File: src/rtl/hs_burst_link.sv
// Burst req/ack link: a master FSM streams BURST_LEN incrementing words to a slave FSM over a
// registered four-phase handshake. The slave delays its ack, captures each word and keeps a count and checksum.
module hs_burst_link #(
  parameter  int unsigned DATA_W    = 8,
  parameter  int unsigned BURST_LEN = 4,
  parameter  int unsigned ACK_DELAY = 0,
  localparam int unsigned CNT_W     = $clog2(BURST_LEN + 1)
) (
  input  logic              clk,
  input  logic              rst,
  input  logic              start,
  input  logic [DATA_W-1:0] base_data,
  output logic              busy,
  output logic              done,
  output logic              req,
  output logic              ack,
  output logic [DATA_W-1:0] data,
  output logic [DATA_W-1:0] last_word,
  output logic [CNT_W-1:0]  word_count,
  output logic [DATA_W-1:0] checksum
);

  localparam int unsigned IDX_W = (BURST_LEN > 1) ? $clog2(BURST_LEN) : 1;
  localparam int unsigned DLY_W = (ACK_DELAY > 1) ? $clog2(ACK_DELAY) : 1;
  localparam logic [IDX_W-1:0] LAST_IDX = IDX_W'(BURST_LEN - 1);
  localparam logic [DLY_W-1:0] DLY_LAST = (ACK_DELAY > 0) ? DLY_W'(ACK_DELAY - 1) : '0;

  typedef enum logic [1:0] {M_IDLE, M_REQ, M_WAIT, M_DONE} m_state_e;
  typedef enum logic [1:0] {S_IDLE, S_DLY, S_ACK} s_state_e;

  m_state_e          m_state_q, m_state_d;
  logic [IDX_W-1:0]  idx_q, idx_d;
  logic              req_q, req_d;
  logic [DATA_W-1:0] data_q, data_d;
  logic              busy_q, busy_d;
  logic              done_q, done_d;
  logic              accept;

  s_state_e          s_state_q, s_state_d;
  logic [DLY_W-1:0]  dly_q, dly_d;
  logic              ack_q, ack_d;
  logic [DATA_W-1:0] last_q, last_d;
  logic [CNT_W-1:0]  cnt_q, cnt_d;
  logic [DATA_W-1:0] ck_q, ck_d;
  logic              capture;

  always_ff @(posedge clk or negedge rst) begin
    if (!rst) begin
      m_state_q <= M_IDLE;
      idx_q     <= '0;
      req_q     <= 1'b0;
      data_q    <= '0;
      busy_q    <= 1'b0;
      done_q    <= 1'b0;
    end else begin
      m_state_q <= m_state_d;
      idx_q     <= idx_d;
      req_q     <= req_d;
      data_q    <= data_d;
      busy_q    <= busy_d;
      done_q    <= done_d;
    end
  end

  always_comb begin
    m_state_d = m_state_q;
    idx_d     = idx_q;
    req_d     = req_q;
    data_d    = data_q;
    busy_d    = busy_q;
    done_d    = 1'b0;
    accept    = 1'b0;
    case (m_state_q)
      M_IDLE: begin
        busy_d = 1'b0;
        if (start) begin
          accept    = 1'b1;
          idx_d     = '0;
          data_d    = base_data;
          req_d     = 1'b1;
          busy_d    = 1'b1;
          m_state_d = M_REQ;
        end
      end
      M_REQ: begin
        if (ack_q) begin
          req_d     = 1'b0;
          m_state_d = M_WAIT;
        end
      end
      M_WAIT: begin
        if (!ack_q) begin
          if (idx_q != LAST_IDX) begin
            // Next word is the running data register plus one, so base_data need not be kept.
            idx_d     = idx_q + IDX_W'(1);
            data_d    = data_q + DATA_W'(1);
            req_d     = 1'b1;
            m_state_d = M_REQ;
          end else begin
            done_d    = 1'b1;
            m_state_d = M_DONE;
          end
        end
      end
      M_DONE: begin
        busy_d    = 1'b0;
        m_state_d = M_IDLE;
      end
      default: m_state_d = M_IDLE;
    endcase
  end

  always_ff @(posedge clk or negedge rst) begin
    if (!rst) begin
      s_state_q <= S_IDLE;
      dly_q     <= '0;
      ack_q     <= 1'b0;
      last_q    <= '0;
      cnt_q     <= '0;
      ck_q      <= '0;
    end else begin
      s_state_q <= s_state_d;
      dly_q     <= dly_d;
      ack_q     <= ack_d;
      last_q    <= last_d;
      cnt_q     <= cnt_d;
      ck_q      <= ck_d;
    end
  end

  always_comb begin
    s_state_d = s_state_q;
    dly_d     = dly_q;
    ack_d     = ack_q;
    last_d    = last_q;
    cnt_d     = cnt_q;
    ck_d      = ck_q;
    capture   = 1'b0;
    // Acceptance only happens with the master idle, so it never collides with a capture.
    if (accept) begin
      cnt_d = '0;
      ck_d  = '0;
    end
    case (s_state_q)
      S_IDLE: begin
        ack_d = 1'b0;
        if (req_q) begin
          if (ACK_DELAY == 0) begin
            capture = 1'b1;
          end else begin
            dly_d     = '0;
            s_state_d = S_DLY;
          end
        end
      end
      S_DLY: begin
        if (dly_q == DLY_LAST) capture = 1'b1;
        else                   dly_d   = dly_q + DLY_W'(1);
      end
      S_ACK: begin
        if (!req_q) begin
          ack_d     = 1'b0;
          s_state_d = S_IDLE;
        end
      end
      default: s_state_d = S_IDLE;
    endcase
    if (capture) begin
      ack_d     = 1'b1;
      last_d    = data_q;
      cnt_d     = cnt_q + CNT_W'(1);
      ck_d      = ck_q ^ data_q;
      s_state_d = S_ACK;
    end
  end

  assign busy       = busy_q;
  assign done       = done_q;
  assign req        = req_q;
  assign ack        = ack_q;
  assign data       = data_q;
  assign last_word  = last_q;
  assign word_count = cnt_q;
  assign checksum   = ck_q;

endmodule

File: config.mk
export PLATFORM = ihp-sg13g2
export DESIGN_NAME = hs_burst_link
export DESIGN_NICKNAME = d
export VERILOG_FILES = /design/src/rtl/hs_burst_link.sv
export SDC_FILE = /design/constraint.sdc
export NUM_CORES = 1
export LEC_CHECK = 0
export ABC_AREA = 1
export BUFFER_PORTS_ARGS = -buffer_cell sg13g2_buf_2
export CAP_MARGIN = 20
export CORE_MARGIN = 20
export CORE_UTILIZATION = 53
export CTS_CLUSTER_SIZE = 5
export DETAILED_ROUTE_END_ITERATION = 7
export PLACE_DENSITY = 0.8
export SLEW_MARGIN = 20
export SYNTH_ARGS = -nofsm -noshare
export SYNTH_HDL_FRONTEND = slang
export SYNTH_SLANG_ARGS = --single-unit
File: constraint.sdc
create_clock -name clk -period 1.1 [get_ports clk]
set_input_delay 0.055 -clock clk [delete_from_list [all_inputs] [get_ports clk]]
set_output_delay 0.055 -clock clk [all_outputs]
set_load 0.03 [all_outputs]
==> flow_metrics.py, run 1 <==
metrics = {
    "outcome": {
        "outcome": "complete, no violations",
    },
    "worst_setup_path": {
        "r2r-end": "data[2]",
        "worstSetupStartpoint": "m_state_q[0]",
        "setup.worst_path.end": "data[2]",
        "r2r-start": "m_state_q[0]",
        "rr_worst_depth": 10,
        "worst_path_max_delay_cell": "dfrbpq_2",
        "cp-end-kind": "flip-flop",
        "cp-start-kind": "flip-flop",
        "critPathMaxStageDelay_ns": 0.23,
        "cp_max_fo": 8,
        "crit_required_ns": 1.19,
        "crit_family": "simple AND/OR/NAND/NOR gates",
        "reg2reg_setup_slack_ns": 0.05,
        "path_buf_inv": 4,
        "crit_chain": "inv_4 -> nand2_2 -> o21ai_1 -> nor2_2 -> nand2_2 -> buf_8 -> inv_8 -> buf_1 -> nand2_1 -> o21ai_1",
        "arrival_ns": 1.13,
        "worst-path-stages": 10,
        "worstSetupPathType": "flip-flop to flip-flop",
    },
    "final_layout": {
        "stdcell_count": 264,
        "antenna_cells": 0,
        "area_delta_synth_final_pct": 25.2,
        "mostFrequentLayoutCell": "buf_2",
        "finalNetCount": 273,
        "final_cell_mix": "buf_2 (46), dfrbpq_1 (34), inv_1 (23), buf_1 (23), nand2_1 (22)",
        "fin_util": 0.705,
        "drive_above_1_share": 0.269,
        "postLayoutCellArea_um2": 3820,
    },
    "clocking": {
        "clkSinkCount": 36,
        "htreeDepth": 3,
        "cts_buffers": 9,
        "clk_pin_slew_ns": 0.04,
        "cts_buffer_depth": 2,
        "clk_latency_ns": 0.22,
        "cts_root_buffer": "buf_4",
        "tritoncts": "done",
    },
    "sta": {
        "worstMarginPinSlew_ns": 0.223,
        "hold_slack_ns": 0.0166,
        "setup_violations": 0,
        "slew_headroom": 0.911,
        "period_share": 0.951,
        "skew_ns": 0.00239,
        "period_minus_slack_ns": 1.05,
        "drv_fanout": 0,
        "max_freq_mhz": 956,
        "finalHoldViolCount": 0,
        "final_max_slew_viol_count": 0,
    },
    "place": {
        "placed_area_um2": 3570,
        "gp_congestion": 0.526,
        "dp_hpwl_um": 4650,
        "io_buffers": 41,
        "dpl.cell_count": 243,
    },
    "floorplanning": {
        "core_area_um2": 5410,
        "std_cell_rows": 19,
        "die_w_um": 116,
        "n_tap_cell": 0,
        "dieArea_um2": 13400,
        "num_io_pins": 42,
        "dieHeight_um": 116,
        "start_util": 0.564,
    },
    "global_routing": {
        "overflow": 0,
        "antenna_found_initial": 0,
        "grt_pass1_wl_um": 9820,
        "grt_usage": 0.0659,
        "grt_start_max_net_pins": 9,
        "grt_pass1_vias": 1517,
    },
    "routing": {
        "drt_wl_total_um": 6090,
        "routed_via_density": 5.77,
        "detail-route-antenna-nets": 0,
        "drc": 0,
        "via_count": 1523,
        "drt_iter0_markers": 123,
        "drt_pass1_iterations": 4,
        "detail_route.wl_per_cell_um": 23.1,
    },
    "worst_hold_path": {
        "hp-start": "base_data[0]",
        "min_path_type": "primary input to flip-flop",
    },
    "logic_synthesis": {
        "yosys_warnings": 1,
        "netlist_area_um2": 3050,
        "ys_ff_latch": 36,
        "synthesis.nets": 193,
        "syn_area_per_cell_um2": 16.8,
        "synthDistinctLibCells": 24,
        "syn_inst": 182,
        "synth-seq-area-share": 0.578,
    },
    "power": {
        "power.density_nw_per_um2": 611,
        "p_leak_uw": 0.123,
        "vdd_drop_max_uv": 4070,
        "power_uw": 2330,
    },
    "job": {
        "maxCapViolations": 0,
    },
}
-- cell type report --
| type | instances | area (um^2) |
|---|---|---|
| Clock buffer | 9 | 131 |
| Clock inverter | 4 | 21.8 |
| Fill cell | 261 | 1590 |
| Inverter | 21 | 132 |
| Multi-Input combinational cell | 120 | 1100 |
| Sequential cell | 36 | 1770 |
| Timing Repair Buffer | 74 | 668 |
-- cells in the mapped netlist --
cell type | count | area share
nor2_2 | 4 | 0.014
nor3_2 | 2 | 0.011
nand3_1 | 11 | 0.033
inv_1 | 19 | 0.034
buf_8 | 1 | 0.0077
inv_8 | 1 | 0.0059
a22oi_1 | 3 | 0.011
nand2_1 | 22 | 0.052
nor3_1 | 10 | 0.030
nand4_1 | 1 | 0.0036
and3_1 | 7 | 0.029
nor2_1 | 12 | 0.029
nor2b_1 | 2 | 0.0059
and2_1 | 1 | 0.0030
a21o_1 | 1 | 0.0042
buf_2 | 2 | 0.0059
inv_4 | 1 | 0.0036
nand2b_1 | 2 | 0.0059
buf_1 | 2 | 0.0048
nand2_2 | 2 | 0.0071
mux2_1 | 1 | 0.0059
o21ai_1 | 20 | 0.059
dfrbpq_1 | 36 | 0.58
a21oi_1 | 19 | 0.057
-- per-stage QoR --
step	worst slack, ns	TNS (ns)
after floorplan	0.0777	0
after global placement	0.0604	0
after detailed placement	-0.00986	-0.00986
after CTS	0.0383	0
after global routing	-0.0332	-0.0520
final	0.0541	0
-- report_power, final --
part,internal [uW],total [uW],switching [uW]
logic,17.4,41.5,24.1
registers,1690,1690,0
clock network,310,602,292
-- how the worst min path moves through the flow --
stage | endpoint | slack [ns] | cells after the start
final | data[0] | 0.02 | 3
after global routing | data[0] | 0.01 | 3
after CTS | data[5] | 0.004 | 3
after detailed placement | idx_q[1] | 0.23 | 2
after global placement | idx_q[1] | 0.22 | 2
after floorplan | idx_q[1] | 0.13 | 1
-- logic make-up (layout without fill, tap and decap cells) --
group           Yosys count  after routing  share of synthesized area
compound gates           43             43                      0.131
buf+inv                  26            108                     0.0619
mux                       1              1                    0.00595
simple gates             76             76                      0.223
flops                    36             36                      0.578
-- sequential cells by signal, indices dropped and copies added (netlist names) --
signal	cells
checksum	8
data	8
last_word	8
word_count	3
idx_q	2
m_state_q	2
ack	1
busy	1
done	1
req	1
s_state_q	1
-- routing by layer --
metal	global-route usage	vias to the layer above	wire, um
Metal3	0.0923	48	2430
Metal2	0.183	670	3430
Metal1	-	805	-
Metal5	0	-	0
Metal4	0	0	234
-- worst register-to-register path: cells and delay by family, from the launching register on --
family | cells | stage delay [ns]
compound gates | 2 | 0.14
buf+inv | 4 | 0.26
flops | 1 | 0.23
simple gates | 4 | 0.28
-- what timing repair did --
item	in CTS	in global routing
endpoints found under the hold margin	1	0
setup endpoints to repair	2	7
gates resized for setup	1	2
hold buffers	1	0
pin swaps	1	2
setup buffers	3	4
Note: power is estimated with default switching activity, not from simulation.
==> inputs of run 2 (changes only) <==
==> constraint.sdc (replaced) <==
create_clock -name clk -period 1.1 [get_ports clk]
set_input_delay 0.33 -clock clk [delete_from_list [all_inputs] [get_ports clk]]
set_output_delay 0.33 -clock clk [all_outputs]
set_load 0.03 [all_outputs]
==> run 2 against run 1 <==
Compared with the run above: sequential power is essentially flat; clock skew grew 0.0033 ns; register-to-register slack gained 0.03 ns; cell count grew 2.3%; first-iteration DRC count shrank 18%; maximum frequency grew 0.47%; sequential cell count is the same; worst hold slack gained 0.23 ns; largest cell class unchanged; highest routed layer unchanged.
==> flow_metrics.py, run 2 (synthesis gave the netlist of run 1 again) <==
metrics = {
    "worst_setup_path": {
        "r2r-start": "m_state_q[0]",
        "crit_required_ns": 0.77,
        "arrival_ns": 0.71,
        "r2r-end": "data[2]",
        "worst_path_max_delay_cell": "dfrbpq_1",
        "cp-start-kind": "flip-flop",
        "cp_max_fo": 6,
        "crit_family": "buffers and inverters",
        "crit_chain": "buf_1 -> buf_2",
        "worstSetupPathType": "flip-flop to primary output",
        "path_buf_inv": 2,
        "critPathMaxStageDelay_ns": 0.19,
        "rr_worst_depth": 10,
        "reg2reg_setup_slack_ns": 0.08,
        "cp-end-kind": "primary output",
    },
    "sta": {
        "period_share": 0.946,
        "finalHoldViolCount": 0,
        "setup_violations": 0,
        "period_minus_slack_ns": 1.04,
        "worstMarginPinSlew_ns": 0.212,
        "rsz0062_at_grt": "false",
        "final_max_slew_viol_count": 0,
        "max_freq_mhz": 961,
        "layout_setup_ws_ns": 0.0591,
        "skew_ns": 0.00573,
        "slew_headroom": 0.916,
        "drv_fanout": 0,
    },
    "routing": {
        "via_count": 1547,
        "drt_iter0_markers": 101,
        "drt_wl_total_um": 6200,
        "drt_pass1_iterations": 4,
        "routed_via_density": 5.73,
        "drc": 0,
        "detail-route-antenna-nets": 0,
        "detail_route.wl_per_cell_um": 23.0,
    },
    "final_layout": {
        "drive_above_1_share": 0.278,
        "final_cell_mix": "buf_2 (49), dfrbpq_1 (34), buf_1 (27)",
        "finalNetCount": 279,
        "area_delta_synth_final_pct": 26.6,
        "stdcell_count": 270,
        "mostFrequentLayoutCell": "buf_2",
        "antenna_cells": 0,
    },
    "power": {
        "power_uw": 2340,
        "p_leak_uw": 0.119,
        "vdd_drop_max_uv": 4520,
        "power.density_nw_per_um2": 607,
    },
    "clocking": {
        "cts_buffer_depth": 2,
        "clk_latency_ns": 0.23,
        "htreeDepth": 3,
        "clk_pin_slew_ns": 0.04,
        "tritoncts": "done",
        "cts_root_buffer": "buf_4",
        "cts_buffers": 9,
        "clkSinkCount": 36,
    },
    "floorplanning": {
        "num_io_pins": 42,
        "start_util": 0.564,
        "n_tap_cell": 0,
        "core_area_um2": 5410,
        "dieArea_um2": 13400,
        "std_cell_rows": 19,
        "dieHeight_um": 116,
        "die_w_um": 116,
    },
    "place": {
        "dpl.cell_count": 251,
        "dp_hpwl_um": 4970,
        "place_ws_ns": -0.0632,
        "io_buffers": 41,
        "gp_congestion": 0.529,
    },
    "worst_hold_path": {
        "hp-start": "req",
        "min_path_type": "flip-flop to flip-flop",
        "hold_depth": 0,
        "whs_endpoint": "s_state_q[1]",
    },
    "global_routing": {
        "grt_usage": 0.0694,
        "grt_start_max_net_pins": 9,
        "grt_pass1_vias": 1549,
        "antenna_found_initial": 0,
        "overflow": 0,
        "grt_pass1_wl_um": 10200,
    },
    "outcome": {
        "outcome": "complete, no violations",
    },
    "job": {
        "maxCapViolations": 0,
    },
}
==> run 2: cell count changes in the layout (fill, tap and decap cells not counted) <==
cell	previous run	this run
dlygate4sd3_1	1	0
nand2_1	22	21
buf_1	23	27
buf_2	46	49
nand2_2	2	3
==> run 2: worst max path at each step <==
stage / start / to / slack [ns] / cells after the start
final: data[1] / data[1] / 0.06 / 2
after global routing: data[1] / data[1] / 0.002 / 2
after CTS: m_state_q[1] / data[1] / 0.04 / 9
after detailed placement: start / data[1] / -0.06 / 10
after global placement: start / data[1] / -0.03 / 10
after floorplan: data[1] / data[6] / 0.08 / 7
==> run 2: per-layer routing <==
layer,vias up,wire [um],global-route usage
Metal5,-,0,0
Metal4,0,210,0
Metal3,39,2550,0.0973
Metal2,687,3440,0.193
Metal1,821,-,-
==> run 2: per-stage QoR <==
stage | utilization | hold WS, ns | area, um^2 | TNS [ns]
after global routing | 0.713 | 0.268 | 3860 | 0
after floorplan | - | 0.253 | 3050 | 0
after detailed placement | 0.673 | 0.240 | 3640 | -0.256
final | 0.713 | 0.246 | 3860 | 0
after global placement | 0.673 | 0.235 | 3640 | -0.0305
after CTS | 0.701 | 0.249 | 3800 | 0
==> run 2: cell type report <==
type,instances,area [um^2]
flip-flops and latches,36,1770
fillers,258,1550
inverters,21,132
multi-input cells,120,1100
clock inverters,4,21.8
repair buffers,80,708
clock buffers,9,131
==> run 2: report_power, final <==
group	total, uW	switching (uW)	internal [uW]
sequential	1690	0	1690
combinational	40.0	24.3	15.7
clock	617	307	310
total	2340	331	2010
==> run 2: worst register-to-register path, delay by kind of cell, from the launching register on <==
kind	cells	stage delay, ns
compound gates	2	0.13
simple gates	4	0.27
flops	1	0.23
buf+inv	4	0.28
==> run 2: what timing repair did <==
item                                   CTS  global route
setup endpoints to repair                0             8
hold buffers                             0             0
endpoints found under the hold margin    0             0
setup buffers                            0             6
resized for setup                        0             6
==> inputs of run 3 (changes only) <==
Settings changed: ABC_AREA 1 to not set, CTS_CLUSTER_DIAMETER set to 120.
==> run 3 against run 2 <==
Compared with the run above: power up 130%; worst hold slack got worse by 0.013 ns; clock power shrank 2%; worst setup slack better by 0.0068 ns; clock skew increased by 0.0015 ns; sequential cell count unchanged; cell count is 5.6% lower; global-route usage fell by 0.43 points; sequential share of layout area is 1.6 points higher; area after synthesis decreased by 0.30%; non-clock buffer count decreased by 12; cell area fell by 3.6%.
==> flow_metrics.py, run 3 <==
metrics = {
    "place": {
        "dp_hpwl_um": 4810,
        "placed_area_um2": 3570,
        "gp_congestion": 0.514,
        "place_ws_ns": -0.0168,
        "io_buffers": 41,
    },
    "routing": {
        "detail-route-antenna-nets": 0,
        "drt_wl_total_um": 6140,
        "drc": 0,
        "via_count": 1577,
        "drt_iter0_markers": 156,
        "detail_route.wl_per_cell_um": 24.1,
        "drt_pass1_iterations": 4,
        "routed_via_density": 6.18,
    },
    "logic_synthesis": {
        "synth_commonest_cells": "o21ai_1 (45), dfrbpq_1 (36), inv_1 (17)",
        "ys_ff_latch": 36,
        "synth_compound_area_frac": 0.212,
        "synth_comb_area_leader": "compound AO/OA/AOI/OAI gates",
        "synth_mux_area_frac": 0.00597,
        "yosys_warnings": 1,
        "synth_xor_area_frac": 0,
        "synth.most_common_cell": "o21ai_1",
        "synthDistinctLibCells": 22,
        "syn_area_per_cell_um2": 16.7,
        "netlist_area_um2": 3040,
        "synthFlopType": "dfrbpq_1",
        "synth-seq-area-share": 0.580,
        "synth_top_cell_by_area": "dfrbpq_1",
        "syn_inst": 182,
        "yosysTopAreaCellShare": 0.580,
        "synthSimpleGateAreaFrac": 0.148,
        "netlist_top_cells_area": "dfrbpq_1 (58%), o21ai_1 (13%), a21oi_1 (3.6%)",
        "synthesis.nets": 193,
    },
    "worst_setup_path": {
        "rr_worst_depth": 5,
        "worst_path_max_delay_cell": "dfrbpq_1",
        "crit_path_frequent_cell": "buf_2",
        "worstSetupPathType": "flip-flop to primary output",
        "cp-start-kind": "flip-flop",
        "reg2reg_setup_slack_ns": 0.10,
        "critPathMaxStageDelay_ns": 0.25,
        "crit_chain": "buf_2 -> buf_2",
        "arrival_ns": 0.70,
        "cp_max_fo": 6,
        "crit_required_ns": 0.77,
        "cp-end-kind": "primary output",
    },
    "sta": {
        "layout_setup_ws_ns": 0.0658,
        "skew_ns": 0.00727,
        "max_freq_mhz": 967,
        "period_share": 0.940,
        "finalHoldViolCount": 0,
        "setup_violations": 0,
        "drv_fanout": 0,
        "slew_headroom": 0.909,
        "worstMarginPinSlew_ns": 0.228,
        "rsz0062_at_grt": "false",
        "period_minus_slack_ns": 1.03,
        "hold_slack_ns": 0.234,
        "final_max_slew_viol_count": 0,
    },
    "clocking": {
        "cts_root_buffer": "buf_4",
        "postCtsHoldBufs": 0,
        "htreeDepth": 3,
        "tritoncts": "done",
        "cts_buffers": 9,
        "clk_latency_ns": 0.22,
        "clk_pin_slew_ns": 0.04,
        "clkSinkCount": 36,
        "cts_buffer_depth": 2,
    },
    "floorplanning": {
        "core_area_um2": 5410,
        "num_io_pins": 42,
        "dieHeight_um": 116,
        "n_tap_cell": 0,
        "std_cell_rows": 19,
        "die_w_um": 116,
        "start_util": 0.562,
        "dieArea_um2": 13400,
    },
    "final_layout": {
        "multiInputGateArea_um2": 1110,
        "antenna_cells": 0,
        "nFillCells": 262,
        "drive_above_1_share": 0.235,
        "fin_util": 0.688,
        "final_cell_mix": "buf_2 (47), o21ai_1 (45), dfrbpq_1 (36)",
        "mostFrequentLayoutCell": "buf_2",
        "register_area_um2": 1760,
        "finalNetCount": 264,
        "postLayoutCellArea_um2": 3720,
        "area_delta_synth_final_pct": 22.4,
    },
    "worst_hold_path": {
        "hold_depth": 0,
        "min_path_type": "flip-flop to flip-flop",
    },
    "power": {
        "power_uw": 5350,
        "power.density_nw_per_um2": 1440,
        "p_leak_uw": 0.128,
        "vdd_drop_max_uv": 12500,
    },
    "global_routing": {
        "grt_usage": 0.0651,
        "grt_pass1_vias": 1610,
        "grt_pass1_wl_um": 9820,
        "overflow": 0,
        "grt_start_max_net_pins": 9,
        "antenna_found_initial": 0,
    },
    "job": {
        "maxCapViolations": 0,
    },
    "outcome": {
        "outcome": "complete, no violations",
    },
}
run 3: final timing paths:
kind,startpoint,endpoint
worst max-delay path,data[3],data[3]
worst min-delay path,req,s_state_q[1]
worst max register to register,m_state_q[1],data[1]
worst min register to register,req,s_state_q[1]
max in group asynchronous,rst,req
min in group asynchronous,rst,word_count[2]
run 3: where the power goes:
group          total (uW)  internal, uW  switching, uW
Clock                 604           310            293
Combinational        1900           688           1210
Sequential           2840          2530            315
Total                5350          3520           1820
run 3: logic make-up (layout without fill, tap and decap cells):
kind of cell           Yosys count  count (layout)
buffers and inverters           25              98
AND/OR/NAND/NOR                 52              52
AO/OA/AOI/OAI                   68              68
multiplexers                     1               1
flip-flops                      36              36
run 3: metal layers:
layer / global-route usage / wire length, um
Metal2: 0.165 / 3160
Metal3: 0.104 / 2840
Metal4: 0 / 126
Metal5: 0 / 2
run 3: cell type report:
class | count | share of cell area
inverter | 17 | 0.0249
clock inverter | 4 | 0.00585
multi-input combinational | 121 | 0.299
sequential | 36 | 0.474
clock buffer | 9 | 0.0351
timing repair buffer | 68 | 0.162
run 3: repair_timing:
item,4_1_cts,5_1_grt
gates resized for setup,0,3
setup buffers,0,0
setup endpoints to repair,0,3
run 3: through the flow:
stage,cells,setup TNS (ns)
final,255,0
after floorplan,182,0
after detailed placement,242,-0.0205
after global placement,242,0
after global routing,255,0
after CTS,255,0
run 3: critical path, delay by kind of cell (launching register included):
kind	cells	cell delay, ns
DFF	1	0.25
buffers and inverters	2	0.24
